**src/rtl/logic_pipe_pkg.sv**
```systemverilog
// logic_pipe_pkg: function-select encoding and the two bitwise evaluation
// steps shared by the pipeline stages. The helpers work on MAX_W-bit vectors
// so any WIDTH up to MAX_W can call them with zero-extended operands and
// truncate the result.
package logic_pipe_pkg;

  localparam int MAX_W = 64;

  typedef enum logic [1:0] {
    AND_OR  = 2'b00,
    OR_AND  = 2'b01,
    XOR_AND = 2'b10,
    NAND_OR = 2'b11
  } mode_e;

  // First logic level: combine in1 and in2 according to the selected function.
  function automatic logic [MAX_W-1:0] stage1_eval(
    input mode_e            mode,
    input logic [MAX_W-1:0] in1,
    input logic [MAX_W-1:0] in2
  );
    logic [MAX_W-1:0] w_res;
    case (mode)
      AND_OR:  w_res = in1 | in2;
      OR_AND:  w_res = in1 & in2;
      XOR_AND: w_res = in1 ^ in2;
      NAND_OR: w_res = in1 | in2;
      default: w_res = {MAX_W{1'b0}};
    endcase
    return w_res;
  endfunction

  // Second logic level: merge sig1 with sig2 (= ~in3), or NAND with in3 directly.
  function automatic logic [MAX_W-1:0] stage2_eval(
    input mode_e            mode,
    input logic [MAX_W-1:0] sig1,
    input logic [MAX_W-1:0] sig2,
    input logic [MAX_W-1:0] in3
  );
    logic [MAX_W-1:0] w_res;
    case (mode)
      AND_OR:  w_res = sig1 & sig2;
      OR_AND:  w_res = sig1 | sig2;
      XOR_AND: w_res = sig1 & sig2;
      NAND_OR: w_res = ~(sig1 & in3);
      default: w_res = {MAX_W{1'b0}};
    endcase
    return w_res;
  endfunction

endpackage

```
**src/rtl/logic_pipe_if.sv**
```systemverilog
// logic_pipe_if: operand/result valid-ready bus. master = operand producer
// and result consumer; slave = the pipeline.
interface logic_pipe_if #(
  parameter int WIDTH = 8
);
  import logic_pipe_pkg::*;

  logic             in_valid;
  logic             in_ready;
  mode_e            mode;
  logic [WIDTH-1:0] in1;
  logic [WIDTH-1:0] in2;
  logic [WIDTH-1:0] in3;
  logic             out_valid;
  logic             out_ready;
  logic [WIDTH-1:0] out1;

  modport master (
    output in_valid, mode, in1, in2, in3, out_ready,
    input  in_ready, out_valid, out1
  );

  modport slave (
    input  in_valid, mode, in1, in2, in3, out_ready,
    output in_ready, out_valid, out1
  );

endinterface

```
**src/rtl/logic_pipe_popcount.sv**
```systemverilog
// logic_pipe_popcount: combinational count of set bits in i_data.
module logic_pipe_popcount #(
  parameter int WIDTH = 8,
  parameter int OUT_W = 4
) (
  input  logic [WIDTH-1:0] i_data,
  output logic [OUT_W-1:0] o_count
);

  // Sum the individual bits of the input vector.
  always_comb begin
    o_count = {OUT_W{1'b0}};
    for (int i = 0; i < WIDTH; i++) begin
      o_count = o_count + OUT_W'(i_data[i]);
    end
  end

endmodule

```
**src/rtl/logic_pipe.sv**
```systemverilog
// logic_pipe: two-stage valid/ready pipeline evaluating a selectable
// two-level bitwise logic function, plus a saturating counter of result
// bits delivered downstream. WIDTH must not exceed logic_pipe_pkg::MAX_W.
module logic_pipe
  import logic_pipe_pkg::*;
#(
  parameter int WIDTH = 8,
  parameter int CNT_W = 16
) (
  input  logic              clk,
  input  logic              rst,
  logic_pipe_if.slave       bus,
  input  logic              i_clr_cnt,
  output logic [CNT_W-1:0]  o_hit_cnt
);

  localparam int               POP_W       = $clog2(WIDTH + 1);
  localparam logic [CNT_W-1:0] L_CNT_MAX   = {CNT_W{1'b1}};

  // Stage 1 state
  logic             r_s1_valid;
  logic [WIDTH-1:0] r_sig1;
  logic [WIDTH-1:0] r_sig2;
  logic [WIDTH-1:0] r_in3;
  mode_e            r_mode;

  // Stage 2 state
  logic             r_s2_valid;
  logic [WIDTH-1:0] r_out1;

  // Counter state
  logic [CNT_W-1:0] r_hit_cnt;

  logic             w_s1_load;
  logic             w_s2_load;
  logic             w_deliver;
  logic [WIDTH-1:0] w_sig1;
  logic [WIDTH-1:0] w_out1;
  logic [POP_W-1:0] w_pop;
  logic [CNT_W:0]   w_sum;
  logic [CNT_W-1:0] w_cnt_next;

  // A stage may take new contents when it is empty or its contents move on.
  assign w_s2_load = ~r_s2_valid | bus.out_ready;
  assign w_s1_load = ~r_s1_valid | w_s2_load;
  assign w_deliver = r_s2_valid & bus.out_ready;

  assign bus.in_ready  = w_s1_load;
  assign bus.out_valid = r_s2_valid;
  assign bus.out1      = r_out1;
  assign o_hit_cnt     = r_hit_cnt;

  assign w_sig1 = WIDTH'(stage1_eval(bus.mode, MAX_W'(bus.in1), MAX_W'(bus.in2)));
  assign w_out1 = WIDTH'(stage2_eval(r_mode, MAX_W'(r_sig1), MAX_W'(r_sig2), MAX_W'(r_in3)));

  // Stage 1: capture first-level result, inverted in3 and the function select.
  always_ff @(posedge clk or posedge rst) begin
    if (rst) begin
      r_s1_valid <= 1'b0;
      r_sig1     <= {WIDTH{1'b0}};
      r_sig2     <= {WIDTH{1'b0}};
      r_in3      <= {WIDTH{1'b0}};
      r_mode     <= AND_OR;
    end else if (w_s1_load) begin
      r_s1_valid <= bus.in_valid;
      if (bus.in_valid) begin
        r_sig1 <= w_sig1;
        r_sig2 <= ~bus.in3;
        r_in3  <= bus.in3;
        r_mode <= bus.mode;
      end
    end
  end

  // Stage 2: capture the final result; holds while the consumer stalls.
  always_ff @(posedge clk or posedge rst) begin
    if (rst) begin
      r_s2_valid <= 1'b0;
      r_out1     <= {WIDTH{1'b0}};
    end else if (w_s2_load) begin
      r_s2_valid <= r_s1_valid;
      if (r_s1_valid) begin
        r_out1 <= w_out1;
      end
    end
  end

  logic_pipe_popcount #(
    .WIDTH (WIDTH),
    .OUT_W (POP_W)
  ) u_popcount (
    .i_data  (r_out1),
    .o_count (w_pop)
  );

  // Widened sum clamps to the all-ones value instead of wrapping.
  always_comb begin
    w_sum = {1'b0, r_hit_cnt} + (CNT_W + 1)'(w_pop);
    if (w_sum > {1'b0, L_CNT_MAX}) begin
      w_cnt_next = L_CNT_MAX;
    end else begin
      w_cnt_next = w_sum[CNT_W-1:0];
    end
  end

  // Hit counter: clear wins over a same-cycle delivery.
  always_ff @(posedge clk or posedge rst) begin
    if (rst) begin
      r_hit_cnt <= {CNT_W{1'b0}};
    end else if (i_clr_cnt) begin
      r_hit_cnt <= {CNT_W{1'b0}};
    end else if (w_deliver) begin
      r_hit_cnt <= w_cnt_next;
    end
  end

endmodule

```
**src/flat_wrapper.sv**
```systemverilog
// flat-port wrapper written by rule: the top's interface ports become plain ports
module logic_pipe_flat import logic_pipe_pkg::*;
#(
  parameter int WIDTH = 8,
  parameter int CNT_W = 16
)
  (clk, rst, i_clr_cnt, o_hit_cnt, bus_in_valid, bus_mode, bus_in1, bus_in2, bus_in3, bus_out_ready, bus_in_ready, bus_out_valid, bus_out1);
  logic_pipe_if #(.WIDTH(WIDTH)) bus_i ();
  input  logic clk;
  input  logic rst;
  input  logic i_clr_cnt;
  output logic [CNT_W-1:0] o_hit_cnt;
  input wire logic [$bits(bus_i.in_valid)-1:0] bus_in_valid;
  input wire logic [$bits(bus_i.mode)-1:0] bus_mode;
  input wire logic [$bits(bus_i.in1)-1:0] bus_in1;
  input wire logic [$bits(bus_i.in2)-1:0] bus_in2;
  input wire logic [$bits(bus_i.in3)-1:0] bus_in3;
  input wire logic [$bits(bus_i.out_ready)-1:0] bus_out_ready;
  output wire logic [$bits(bus_i.in_ready)-1:0] bus_in_ready;
  output wire logic [$bits(bus_i.out_valid)-1:0] bus_out_valid;
  output wire logic [$bits(bus_i.out1)-1:0] bus_out1;
  assign bus_i.in_valid = bus_in_valid;
  assign bus_i.mode = bus_mode;
  assign bus_i.in1 = bus_in1;
  assign bus_i.in2 = bus_in2;
  assign bus_i.in3 = bus_in3;
  assign bus_i.out_ready = bus_out_ready;
  assign bus_in_ready = bus_i.in_ready;
  assign bus_out_valid = bus_i.out_valid;
  assign bus_out1 = bus_i.out1;
  logic_pipe #(.WIDTH(WIDTH), .CNT_W(CNT_W)) u_core (.clk(clk), .rst(rst), .bus(bus_i), .i_clr_cnt(i_clr_cnt), .o_hit_cnt(o_hit_cnt));
endmodule
```
**config.mk**
```make
export PLATFORM = asap7
export DESIGN_NAME = logic_pipe_flat
export DESIGN_NICKNAME = d
export VERILOG_FILES = /design/src/rtl/logic_pipe_pkg.sv /design/src/rtl/logic_pipe_if.sv /design/src/rtl/logic_pipe_popcount.sv /design/src/rtl/logic_pipe.sv /design/src/flat_wrapper.sv
export SDC_FILE = /design/constraint.sdc
export NUM_CORES = 1
export LEC_CHECK = 0
export BUFFER_PORTS_ARGS = -buffer_cell BUFx2_ASAP7_75t_R
export CAP_MARGIN = 10
export CORE_MARGIN = 2
export CORE_UTILIZATION = 52
export CORNER = BC
export DETAILED_ROUTE_END_ITERATION = 8
export PLACE_DENSITY_LB_ADDON = 0.15
export SLEW_MARGIN = 5
export SYNTH_ARGS = -nofsm -noshare
export SYNTH_HDL_FRONTEND = slang
export SYNTH_HIERARCHICAL = 1
export SYNTH_MINIMUM_KEEP_SIZE = 0
export SYNTH_SLANG_ARGS = --single-unit
```
**constraint.sdc**
```tcl
# times in ps, capacitances in fF
create_clock -name clk -period 380 [get_ports clk]
set_clock_uncertainty 15 [all_clocks]
set_input_delay 19 -clock clk [delete_from_list [all_inputs] [get_ports clk]]
set_output_delay 19 -clock clk [all_outputs]
set_load 0.5 [all_outputs]
```
# --- Yosys cells after proc, flatten, opt, wreduce, memory -nomap -nowiden ---
# Cells that the tools add are included.
word_totals:
  register_bits: 52
  in_bits: 31
  output_inout_bits: 26
  word_cells: 48
op_classes:
  n_addsub: 8
  n_lt_le_gt_ge: 1
  eq_ne: 6
  mux: 5
  n_bitwise: 13
  reduce_logical: 7
ops:
  columns: ["operator", "n"]
  rows:
  - ["$mux W16", 3]
  - ["$pmux W8 S3", 2]
  - ["$and A8 B8 Y8", 3]
  - ["$add A16 B4 Y17", 1]
  - ["$gt A17 B16 Y1 const B", 1]
  - ["$add A4 B1 Y4", 4]
  - ["$not A8 Y8", 2]
  - ["$or A8 B8 Y8", 2]
  - ["$eq A2 B2 Y1 const B", 4]
  - ["$xor A8 B8 Y8", 1]
  - ["$add A3 B1 Y4", 1]
  - ["$eq A2 B1 Y1 const B", 2]
  - ["$logic_not A2 Y1", 2]
  - ["$reduce_and A2 Y1", 2]
  - ["$reduce_or A2 Y1", 2]
  - ["$add A2 B1 Y3", 1]
  - ["$add A1 B1 Y2", 1]
  - ["$not A1 Y1", 2]
  - ["$or A1 B1 Y1", 2]
  - ["$reduce_bool A2 Y1", 1]
  - ["$and A1 B1 Y1", 1]

# --- Longest topological paths before layout ---
# Gate-level depths: netlist of run 1.
depth:
  ltp_word: 12
  depth_mapped: 18
  mapped_depth_nobuf: 17

# --- Hierarchy ---
# Netlist of run 1, hierarchy kept.
by_module_without_submodules:
  columns: ["module", "n_inst", "cells_each", "area_per_inst_um2", "seq_area_each_um2"]
  rows:
  - ["logic_pipe", 1, 314, 44.834, 19.712]
  - ["logic_pipe_popcount", 1, 20, 2.041, 0.000]

# --- Worst setup path before layout of run 1 ---
# OpenSTA, ideal clock, no wires.
synth_timing:
  path_kind: "flip-flop to flip-flop"
  from: "register u_core.r_out1[3] (netlist: u_core/bus.out1[3])"
  to: "register u_core.r_hit_cnt[11] (netlist: u_core/o_hit_cnt[11])"
  setup_time_ps: 5.3
  t_arrival_ps: 416.8
  required_ps: 359.7
  setup_slack_ps: -57.1
  stages_incl_launch_ff: 18
  n_path_buf: 0
  period_less_slack_ps: 437.1
  cell_sequence: "DFFASRHQNx1 INVx1 INVx1 FAx1 INVx1 FAx1 INVx1 FAx1 INVx1 FAx1 INVx1 FAx1 OR2x2 AOI221x1 OR4x2 OR3x2 OA211x2 AO21x2"
synth_via:
  elab_chain_cells: 10
synth_rtl:
  columns: ["item", "line_no", "source"]
  rows:
  - ["start: declaration", "logic_pipe.sv:29", "logic [WIDTH-1:0] r_out1;"]
  - ["start signal: assignment", "logic_pipe.sv:79", "r_out1 <= {WIDTH{1'b0}};"]
  - ["start signal: assignment", "logic_pipe.sv:83", "r_out1 <= w_out1;"]
  - ["$add A3 B1 Y4 *", "logic_pipe_popcount.sv:14", "o_count = o_count + OUT_W'(i_data[i]);"]
  - ["$add A4 B1 Y4 * (4 in a row)", "logic_pipe_popcount.sv:14", null]
  - ["via u_core.w_pop[1]", "logic_pipe.sv:39", "logic [POP_W-1:0] w_pop;"]
  - ["$add A16 B4 Y17 *", "logic_pipe.sv:98", "w_sum = {1'b0, r_hit_cnt} + (CNT_W + 1)'(w_pop);"]
  - ["$gt A17 B16 Y1", "logic_pipe.sv:99", "if (w_sum > {1'b0, L_CNT_MAX}) begin"]
  - ["$mux W16 *", "logic_pipe.sv:99", null]
  - ["$mux W16 *", "logic_pipe.sv:112", "end else if (w_deliver) begin"]
  - ["$mux W16 *", "logic_pipe.sv:110", "end else if (i_clr_cnt) begin"]
  - ["end signal: assignment", "logic_pipe.sv:109", "r_hit_cnt <= {CNT_W{1'b0}};"]
  - ["end signal: assignment", "logic_pipe.sv:111", "r_hit_cnt <= {CNT_W{1'b0}};"]
  - ["end signal: assignment", "logic_pipe.sv:113", "r_hit_cnt <= w_cnt_next;"]
  - ["end: declaration", "logic_pipe.sv:32", "logic [CNT_W-1:0] r_hit_cnt;"]
# Mark *: on every way through the listed nets, which the timed path passes. The rest lies on a longest branch. The select of a mux whose other input is x is not followed.
# A chain may end at the register's enable or synchronous reset.

# --- Worst setup path in the final report of run 1 ---
layout_timing:
  from: "register u_core.r_out1[2] (netlist: u_core/bus.out1[2])"
  to: "register u_core.r_hit_cnt[11] (netlist: u_core/o_hit_cnt[11])"
layout_via:
  elab_chain_cells: 11
layout_rtl:
  columns: ["item", "line_no"]
  rows:
  - ["$add A2 B1 Y3 *", "logic_pipe_popcount.sv:14"]
  - ["$add A3 B1 Y4 *", "logic_pipe_popcount.sv:14"]
  - ["$add A4 B1 Y4 * (4 in a row)", "logic_pipe_popcount.sv:14"]
  - ["via u_core.w_pop[1]", "logic_pipe.sv:39"]
  - ["$add A16 B4 Y17 *", "logic_pipe.sv:98"]
  - ["$gt A17 B16 Y1", "logic_pipe.sv:99"]
  - ["$mux W16 *", "logic_pipe.sv:99"]
  - ["$mux W16 *", "logic_pipe.sv:112"]
  - ["$mux W16 *", "logic_pipe.sv:110"]
# Marked as above.

==> results of run 1 <==
## cell type report
type / count / area, um^2
Fill cell: 470 / 24.0
Sequential cell: 52 / 19.7
Tie cell: 52 / 2.27
Timing Repair Buffer: 154 / 11.7
Tap cell: 68 / 1.98
Multi-Input combinational cell: 215 / 23.7
Clock buffer: 7 / 0.671
Inverter: 47 / 2.19
## stage by stage
step	instances	total power [uW]
after CTS	593	796
after global placement	506	636
after floorplan	385	553
final	595	817
after detailed placement	506	641
after global routing	595	845
## cell usage after synthesis (3+ instances only)
| master | instances | area [um^2] |
|---|---|---|
| OA21x2 | 12 | 1.22 |
| DFFASRHQNx1 | 52 | 19.7 |
| AO32x1 | 6 | 0.700 |
| AO222x2 | 8 | 1.40 |
| BUFx2 | 17 | 1.24 |
| FAx1 | 5 | 1.02 |
| INVx1 | 45 | 1.97 |
| NAND2x1 | 15 | 1.31 |
| NOR2x1 | 27 | 2.36 |
| OAI21x1 | 9 | 1.05 |
| AOI21x1 | 21 | 2.45 |
| OR4x1 | 13 | 1.33 |
| AO21x1 | 31 | 2.71 |
| OR5x1 | 3 | 0.350 |
| AND2x2 | 10 | 0.875 |
| AND3x1 | 11 | 0.962 |
| AO22x1 | 4 | 0.525 |
| XNOR2x2 | 3 | 0.481 |
| AND4x1 | 9 | 0.919 |
| OA211x2 | 4 | 0.467 |
| OR3x1 | 3 | 0.262 |
## final timing paths
path                                        end  slack (ps)  depth (start not counted)
hold / removal                 u_core/r_sig2[7]        -0.2                          3
max in group asynchronous       u_core/r_in3[1]         258                          4
setup reg to reg           u_core/o_hit_cnt[11]         -56                         18
min in group clk               u_core/r_sig2[3]           2                          5
hold reg to reg                u_core/r_sig2[4]          25                          1
setup / recovery           u_core/o_hit_cnt[11]         -56                         18
## where the power goes
part           switching [uW]  leakage, uW  total, uW  internal (uW)
sequential               30.0      0.00593        230            200
combinational             221       0.0244        484            264
clock                    63.5     0.000489        103           39.3
total                     314       0.0308        817            503
## critical path: cells and delay by family, from the launching register on
| kind | cells | cell delay (ps) |
|---|---|---|
| flip-flops | 1 | 44 |
| adder cells (fa/ha/maj) | 5 | 140 |
| buffers and inverters | 7 | 85 |
| AO/OA/AOI/OAI | 3 | 57 |
| AND/OR/NAND/NOR | 3 | 91 |
## registers in the layout, indices dropped and copies added (netlist names)
| register | flops |
|---|---|
| u_core/bus.out1 | 8 |
| u_core/bus.out_valid | 1 |
| u_core/o_hit_cnt | 16 |
| u_core/r_in3 | 8 |
| u_core/r_mode | 2 |
| u_core/r_s1_valid | 1 |
| u_core/r_sig1 | 8 |
| u_core/r_sig2 | 8 |
## placed cells by master (no fill, tap or decap), types with 4 or more instances in the layout
| cell type | synthesis | routed |
|---|---|---|
| OA211x2 | 4 | 4 |
| OA21x2 | 12 | 12 |
| AO222x2 | 8 | 8 |
| AO32x1 | 6 | 6 |
| BUFx2 | 17 | 138 |
| NAND2x1 | 15 | 15 |
| NOR2x1 | 27 | 26 |
| AOI21x1 | 21 | 21 |
| TIEHIx1 | 1 | 52 |
| AND3x1 | 11 | 10 |
| AND2x2 | 10 | 9 |
| OAI21x1 | 9 | 9 |
| INVx1 | 45 | 42 |
| AND4x1 | 9 | 9 |
| OR4x1 | 13 | 13 |
| AO21x1 | 31 | 31 |
| DFFASRHQNx1 | 52 | 52 |
| FAx1 | 5 | 5 |
| INVx2 | 1 | 4 |
| BUFx3 | 1 | 19 |
| AO22x1 | 4 | 4 |
## routing by layer
metal	GRT usage (%)	vias up
M2	16.6	2177
M4	2.56	36
M5	1.92	0
M1	-	1495
M6	0	0
M3	14.3	279
M7	0	-
## kinds of logic (layout without fill, tap and decap cells)
kind of cell,count (synthesis),count (layout)
other,1,52
and+or+nand+nor,98,98
DFF,52,52
AOI/OAI and AO/OA,107,107
buffers and inverters,66,208
adders and majority gates,5,5
xor gates and xnor gates,5,5
## repair_timing
item | CTS | global route
pin swaps | 10 | 1
hold buffers | 76 | 0
hold endpoints to repair | 59 | 0
setup buffers | 4 | 2
endpoints found under the setup margin | 16 | 16
resized for setup | 5 | 0
==> out/results.tsv, run 1 <==
metric	value	unit
Seq/Total Area, Yosys	42.1	%
crit path kind	reg2reg	
Critical Path Source	u_core/bus.out1[2]	
Vias	3987	
CP required	406	ps
Fin Setup TNS	-815	ps
Core Util, Final	72.1	%
Yosys cell types	42	
worst-margin pin slew	146	ps
GRT Residual Overflow	0	
Die X	13.5	um
DP Area	55.3	um^2
area delta synth->final	32.7	%
WP data arrival	463	ps
Avg Cell Area, Syn	0.140	um^2
Mapped Cells	334	
status	complete, but fails checks	
Ys Warns	34	
die area	182	um^2
post-synthesis xor/xnor area fraction	1.74	%
Simple-Gate Fraction of Synth Area	19.5	%
endpoints failing setup	16	
first-pass GRT wire length	1760	um
final slew viol count	0	
CP endpoint kind	flop	
ys async rst share	100	%
DR top layer	M5	
IO buf count	56	
row cnt	34	
Post-synth top flop	DFFASRHQNx1	
RSZ-0062 raised after global routing	true	
crit share post-route	115	%
Worst Hold Class	in2async	
maximum clock rate	2290	MHz
share of layout cells above drive strength 1	41.0	%
largest net degree at the start of global routing	31	
Leak	0.0308	uW
total wire length	1090	um
# diodes	0	
Crit-path slowest cell	DFFASRHQNx1	
clock slew at reported path FFs	33	ps
worst skew pair latency	43	ps
Overall Global Routing Usage	7.26	%
failing checks	hold timing, setup timing	
Crit Reg-Reg Startpoint	u_core/bus.out1[2]	
fin area	62.2	um^2
largest family of logic cells by synthesized area	compound AO/OA/AOI/OAI gates	
WL per Instance	1.83	um
Ports	57	
Vias/cell	6.70	
DP HPWL	762	um
GP Congestion	0.567	
CTS H-tree lvls	2	
clock root cell	BUFx2	
max_cap viols	0	
die height	13.5	um
Tmin final	436	ps
VDD IR-drop max	8970	uV
final hold violation count	1	
Nets	563	
post-synthesis adder-cell area fraction	2.18	%
M4 WL	134	um
DP Worst Slack	-61.9	ps
DR iter-0 viols	139	
power density over cell area	13100	nW/um^2
worst path cell trace	INVx1 > INVx1 > FAx1 > INVx1 > FAx1 > INVx1 > FAx1 > INVx1 > FAx1 > BUFx3 > INVx2 > FAx1 > OR2x2 > AOI221x1 > OR4x2 > OR3x2 > OA211x2 > AO21x2	
CP Launch Type	flop	
antenna viol nets, final	0	
max incr delay on CP	44	ps
number of global-route vias before repair	3624	
drt first pass iters	5	
compound-gate portion of the synthesized area	26.8	%
Initial Util	54.3	%
# DRC	0	
max_slew headroom	54.4	%
Sink Count	52	
wire length on M3	527	um
CTS max path bufs	2	
CTS tree	done	
final setup margin	-56.3	ps
flops & latches, synth	52	
cell area after synthesis	46.9	um^2
M2 WL	392	um
total CTS buffers	5	
final hold slack	-0.226	ps
core footprint	86.3	um^2
Worst Path Max Fanout	4	
(Power assumes the default switching activity.)
==> run 2, diff against run 1 <==
Settings changed: REMOVE_ABC_BUFFERS set to 1.
==> run 2 against run 1 <==
Against the previous run: the flow finishes with violations (setup timing); combinational power barely moved; hold slack better by 3.0 ps; non-clock buffer count increased by 3; total power increased by 0.59%; clock power up 8%; sequential power hardly changed; final cell count up 0.67%; global-route usage rose by 0.053 points; via count up 1.3%; largest power group unchanged.
==> out/results.tsv, run 2 (synthesis gave the netlist of run 1 again) <==
metric	value	unit
CTS tree	done	
clock root cell	BUFx2	
Worst Path Max Fanout	4	
Overall Global Routing Usage	7.31	%
Largest register FFs	16	
fillcell total	465	
Post-Layout Cell Count	599	
Inst Count DP	506	
most frequent cells in the layout	BUFx2 (139), DFFASRHQNx1 (52), TIEHIx1 (52)	
Vias/cell	6.74	
die height	13.5	um
max_slew headroom	53.3	%
CP endpoint kind	flop	
DP Worst Slack	-65.9	ps
Ports	57	
first-pass GRT wire length	1770	um
clock slew at reported path FFs	35	ps
Vias	4037	
Critical Path Most Common Cell	FAx1	
antenna viol nets, final	0	
Crit-path slowest cell	DFFASRHQNx1	
GP Congestion	0.559	
Initial Util	54.3	%
area delta synth->final	32.9	%
max_cap viols	0	
maximum clock rate	2300	MHz
CP Launch Type	flop	
DR iter-0 viols	168	
status	complete, but fails checks	
worst skew pair latency	44	ps
GRT Residual Overflow	0	
final slew viol count	0	
total CTS buffers	5	
Nets	566	
share of layout cells above drive strength 1	41.1	%
CP required	405	ps
drt first pass iters	4	
worst path cell trace	INVx1 > INVx2 > FAx1 > INVx1 > FAx1 > INVx1 > FAx1 > INVx1 > FAx1 > BUFx3 > INVx2 > FAx1 > OR2x2 > AOI221x1 > OR4x2 > OR3x2 > OA211x2 > AO21x2	
final hold slack	2.76	ps
total wire length	1090	um
number of global-route vias before repair	3679	
max incr delay on CP	44	ps
Die X	13.5	um
power density over cell area	13200	nW/um^2
# DRC	0	
IO buf count	56	
WP data arrival	461	ps
failing checks	setup timing	
final setup margin	-55.3	ps
die area	182	um^2
Worst Hold Class	in2reg	
core footprint	86.3	um^2
crit share post-route	115	%
CTS max path bufs	2	
Tmin final	435	ps
RSZ-0062 raised after global routing	true	
endpoints failing setup	16	
WL per Instance	1.82	um
largest net degree at the start of global routing	53	
Sink Count	52	
row cnt	34	
Total Power	822	uW
VDD IR-drop max	7920	uV
crit path kind	reg2reg	
final hold violation count	0	
commonest non-fill, non-tap cell in the layout	BUFx2	
CTS H-tree lvls	2	
worst-margin pin slew	149	ps
# diodes	0	
Leak	0.0308	uW
DP HPWL	747	um
-- run 2: metrics by stage --
step	TNS [ps]	area, um^2	util (%)
after floorplan	-816	47.7	-
after global placement	-837	55.2	64.0
after detailed placement	-945	55.2	64.0
after CTS	-752	62.1	71.9
after global routing	-1130	62.3	72.2
final	-790	62.3	72.2
-- run 2: report_power, final --
group	internal [uW]	switching, uW	leakage [uW]	total (uW)
Combinational	260	221	0.0243	481
Sequential	200	30.0	0.00593	230
Clock	43.4	67.2	0.000571	111
-- run 2: critical path: cells and delay by family (launching register included) --
family / cells / cell delay (ps)
compound gates: 3 / 58
fa+ha+maj: 5 / 138
buf+inv: 7 / 85
flops: 1 / 44
simple gates: 3 / 89
-- run 2: path summary, 6_finish.rpt --
kind / startpoint / endpoint / slack [ps] / depth (start not counted)
max in group asynchronous: rst / u_core/o_hit_cnt[11] / 293 / 5
min in group asynchronous: rst / u_core/bus.out1[4] / 6 / 5
worst min register to register: u_core/r_sig2[6] / u_core/r_sig2[6] / 25 / 1
worst min-delay path: bus_in3[3] / u_core/r_sig2[3] / 3 / 5
worst max-delay path: u_core/bus.out1[3] / u_core/o_hit_cnt[11] / -55 / 18
worst max register to register: u_core/bus.out1[3] / u_core/o_hit_cnt[11] / -55 / 18
-- run 2: layer usage --
| metal | global-route usage (%) | wire length (um) |
|---|---|---|
| M7 | 0 | 0 |
| M6 | 0 | 0 |
| M5 | 2.06 | 41 |
| M4 | 2.56 | 129 |
| M3 | 14.8 | 538 |
| M2 | 16.3 | 379 |
-- run 2: final cells by class --
class                           instances  area, um^2  area share (%)
Multi-Input combinational cell        215        23.5            37.8
Clock buffer                            7       0.714            1.15
Inverter                               47        2.19            3.51
Sequential cell                        52        19.7            31.6
Tie cell                               52        2.27            3.65
Timing Repair Buffer                  157        11.8            19.0
Clock inverter                          1      0.0729           0.117
Tap cell                               68        1.98            3.18
-- run 2: timing repair --
action | 4_1_cts | 5_1_grt
pin swaps | 12 | 11
hold endpoints to repair | 89 | 1
resized for setup | 2 | 1
hold buffers | 77 | 1
setup endpoints to repair | 16 | 16
setup buffers | 5 | 2
==> run 3, diff against run 2 <==
Settings changed: RECOVER_POWER set to 25.
==> run 3 against run 2 <==
Against the previous run: the run still ends with setup timing unresolved; combinational power is essentially flat; first-iteration DRC count is the same; largest power group unchanged; highest routed layer unchanged; largest cell class unchanged; fmax is the same; sequential cell count did not move.
==> out/results.tsv, run 3 (synthesis gave the netlist of run 1 again) <==
metric	value	unit
status	complete, but fails checks	
failing checks	setup timing	
hold_sp	bus_in3[3]	
largest net degree at the start of global routing	53	
Nets	566	
CTS max path bufs	2	
internal power	504	uW
IO buf count	56	
Crit-path slowest cell	DFFASRHQNx1	
# diodes	0	
worst-margin pin slew	196	ps
r2r endpoint	u_core/o_hit_cnt[11]	
area delta synth->final	32.9	%
maximum clock rate	2300	MHz
final setup margin	-55.3	ps
Sw Share	38.7	%
Crit Reg-Reg Startpoint	u_core/bus.out1[3]	
Tmin final	435	ps
Buf/Inv on CP	7	
M2 WL	379	um
Overall Global Routing Usage	7.31	%
RSZ-0062 raised after global routing	true	
final hold violation count	0	
Net Switching	318	uW
Sink Count	52	
wire length on M3	538	um
M4 WL	129	um
Clock Power Share	13.5	%
commonest non-fill, non-tap cell in the layout	BUFx2	
max_cap viols	0	
Initial Util	54.3	%
fillcell total	466	
CP required	405	ps
Hold Crit Endpoint	u_core/r_sig2[3]	
Reg2Reg Depth	18	
CTS H-tree lvls	2	
Largest register FFs	16	
Worst Path Max Fanout	4	
die height	13.5	um
R2R setup slack	-55	ps
crit share post-route	115	%
GP Congestion	0.559	
Sequential Power Share	28.0	%
DR top layer	M5	
power density over cell area	13200	nW/um^2
Ports	57	
# DRC	0	
first-pass GRT wire length	1770	um
Post-Layout Cell Count	599	
clock slew at reported path FFs	35	ps
share of layout cells above drive strength 1	41.1	%
Inst Count DP	506	
worst skew pair latency	44	ps
Worst path top cell family by delay	adder cells	
drt first pass iters	4	
power share of the combinational group	58.5	%
number of global-route vias before repair	3679	
max_slew headroom	38.9	%
DP HPWL	747	um
CP Launch Type	flop	
antenna viol nets, final	0	
Critical Path Most Common Cell	FAx1	
WP data arrival	461	ps
max incr delay on CP	44	ps
Leak	0.0307	uW
row cnt	34	
final hold slack	2.76	ps
die area	182	um^2
final slew viol count	0	
GRT Residual Overflow	0	
Vias/cell	6.74	
VDD IR-drop max	7920	uV
worst path cell trace	INVx1 > INVx2 > FAx1 > INVx1 > FAx1 > INVx1 > FAx1 > INVx1 > FAx1 > BUFx3 > INVx2 > FAx1 > OR2x2 > AOI221x1 > OR4x2 > OR3x2 > OA211x2 > AO21x2	
Core Util, Final	72.2	%
core footprint	86.3	um^2
total wire length	1090	um
DR iter-0 viols	168	
clock root cell	BUFx2	
Vias	4037	
Hold Path Stages	5	
CP endpoint kind	flop	
Die X	13.5	um
most frequent cells in the layout	BUFx2 (140), DFFASRHQNx1 (52), TIEHIx1 (52)	
CTS tree	done	
total CTS buffers	5	
DP Worst Slack	-65.9	ps
crit path kind	reg2reg	
Worst Hold Class	in2reg	
WL per Instance	1.82	um
endpoints failing setup	16	
-- run 3: cell types whose count changed in the layout (fill, tap and decap cells not counted) --
cell   previous run  this run
BUFx2           139       140
BUFx3            22        21
-- run 3: power by group through the flow --
stage / clock network (uW) / logic (uW) / registers [uW]
after floorplan: 0 / 316 / 231
after global routing: 117 / 504 / 232
final: 111 / 481 / 230
after global placement: 0 / 404 / 235
after detailed placement: 0 / 407 / 235
after CTS: 111 / 463 / 230
-- run 3: layout make-up --
type	count	area [um^2]	share of cell area [%]
multi-input combinational	215	23.5	37.8
sequential	52	19.7	31.6
timing repair buffer	157	11.8	19.0
tie	52	2.27	3.65
inverter	47	2.19	3.51
tap	68	1.98	3.18
clock buffer	7	0.714	1.15
clock inverter	1	0.0729	0.117
-- run 3: through the flow --
| step | TNS, ps | total power (uW) | cell area (um^2) |
|---|---|---|---|
| 3_5_place_dp | -945 | 642 | 55.2 |
| 5_1_grt | -1130 | 853 | 62.3 |
| 2_1_floorplan | -816 | 547 | 47.7 |
| 4_1_cts | -752 | 804 | 62.1 |
| 3_3_place_gp | -837 | 638 | 55.2 |
| 6_report | -790 | 822 | 62.3 |
-- run 3: routing by layer --
metal | track usage [%] | vias up
M7 | 0 | -
M6 | 0 | 0
M5 | 2.06 | 0
M4 | 2.56 | 38
M3 | 14.8 | 279
M2 | 16.3 | 2219
M1 | - | 1501
-- run 3: worst max-delay path by stage --
stage,cells after the start,startpoint,endpoint
floorplan,17,u_core/bus.out1[3],u_core/o_hit_cnt[5]
global placement,17,u_core/bus.out1[3],u_core/o_hit_cnt[11]
detailed placement,17,u_core/bus.out1[3],u_core/o_hit_cnt[11]
CTS,18,u_core/bus.out1[3],u_core/o_hit_cnt[11]
global route,19,u_core/bus.out1[3],u_core/o_hit_cnt[5]
finish,18,u_core/bus.out1[3],u_core/o_hit_cnt[11]
-- run 3: what timing repair did --
item	CTS	global route
pin swaps	12	11
gates resized for setup	2	1
setup buffers	5	2
endpoints found under the hold margin	89	1
endpoints found under the setup margin	16	16
hold buffers	77	1
-- run 3: worst reg2reg max path, stage delays in order, from the launching register on --
cell and delay (ps):
DFFASRHQNx1 44, INVx1 13, INVx2 8, FAx1 36
INVx1 14, FAx1 30, INVx1 12, FAx1 18
INVx1 15, FAx1 33, BUFx3 18, INVx2 6
FAx1 22, OR2x2 22, AOI221x1 16, OR4x2 37
OR3x2 31, OA211x2 25, AO21x2 18
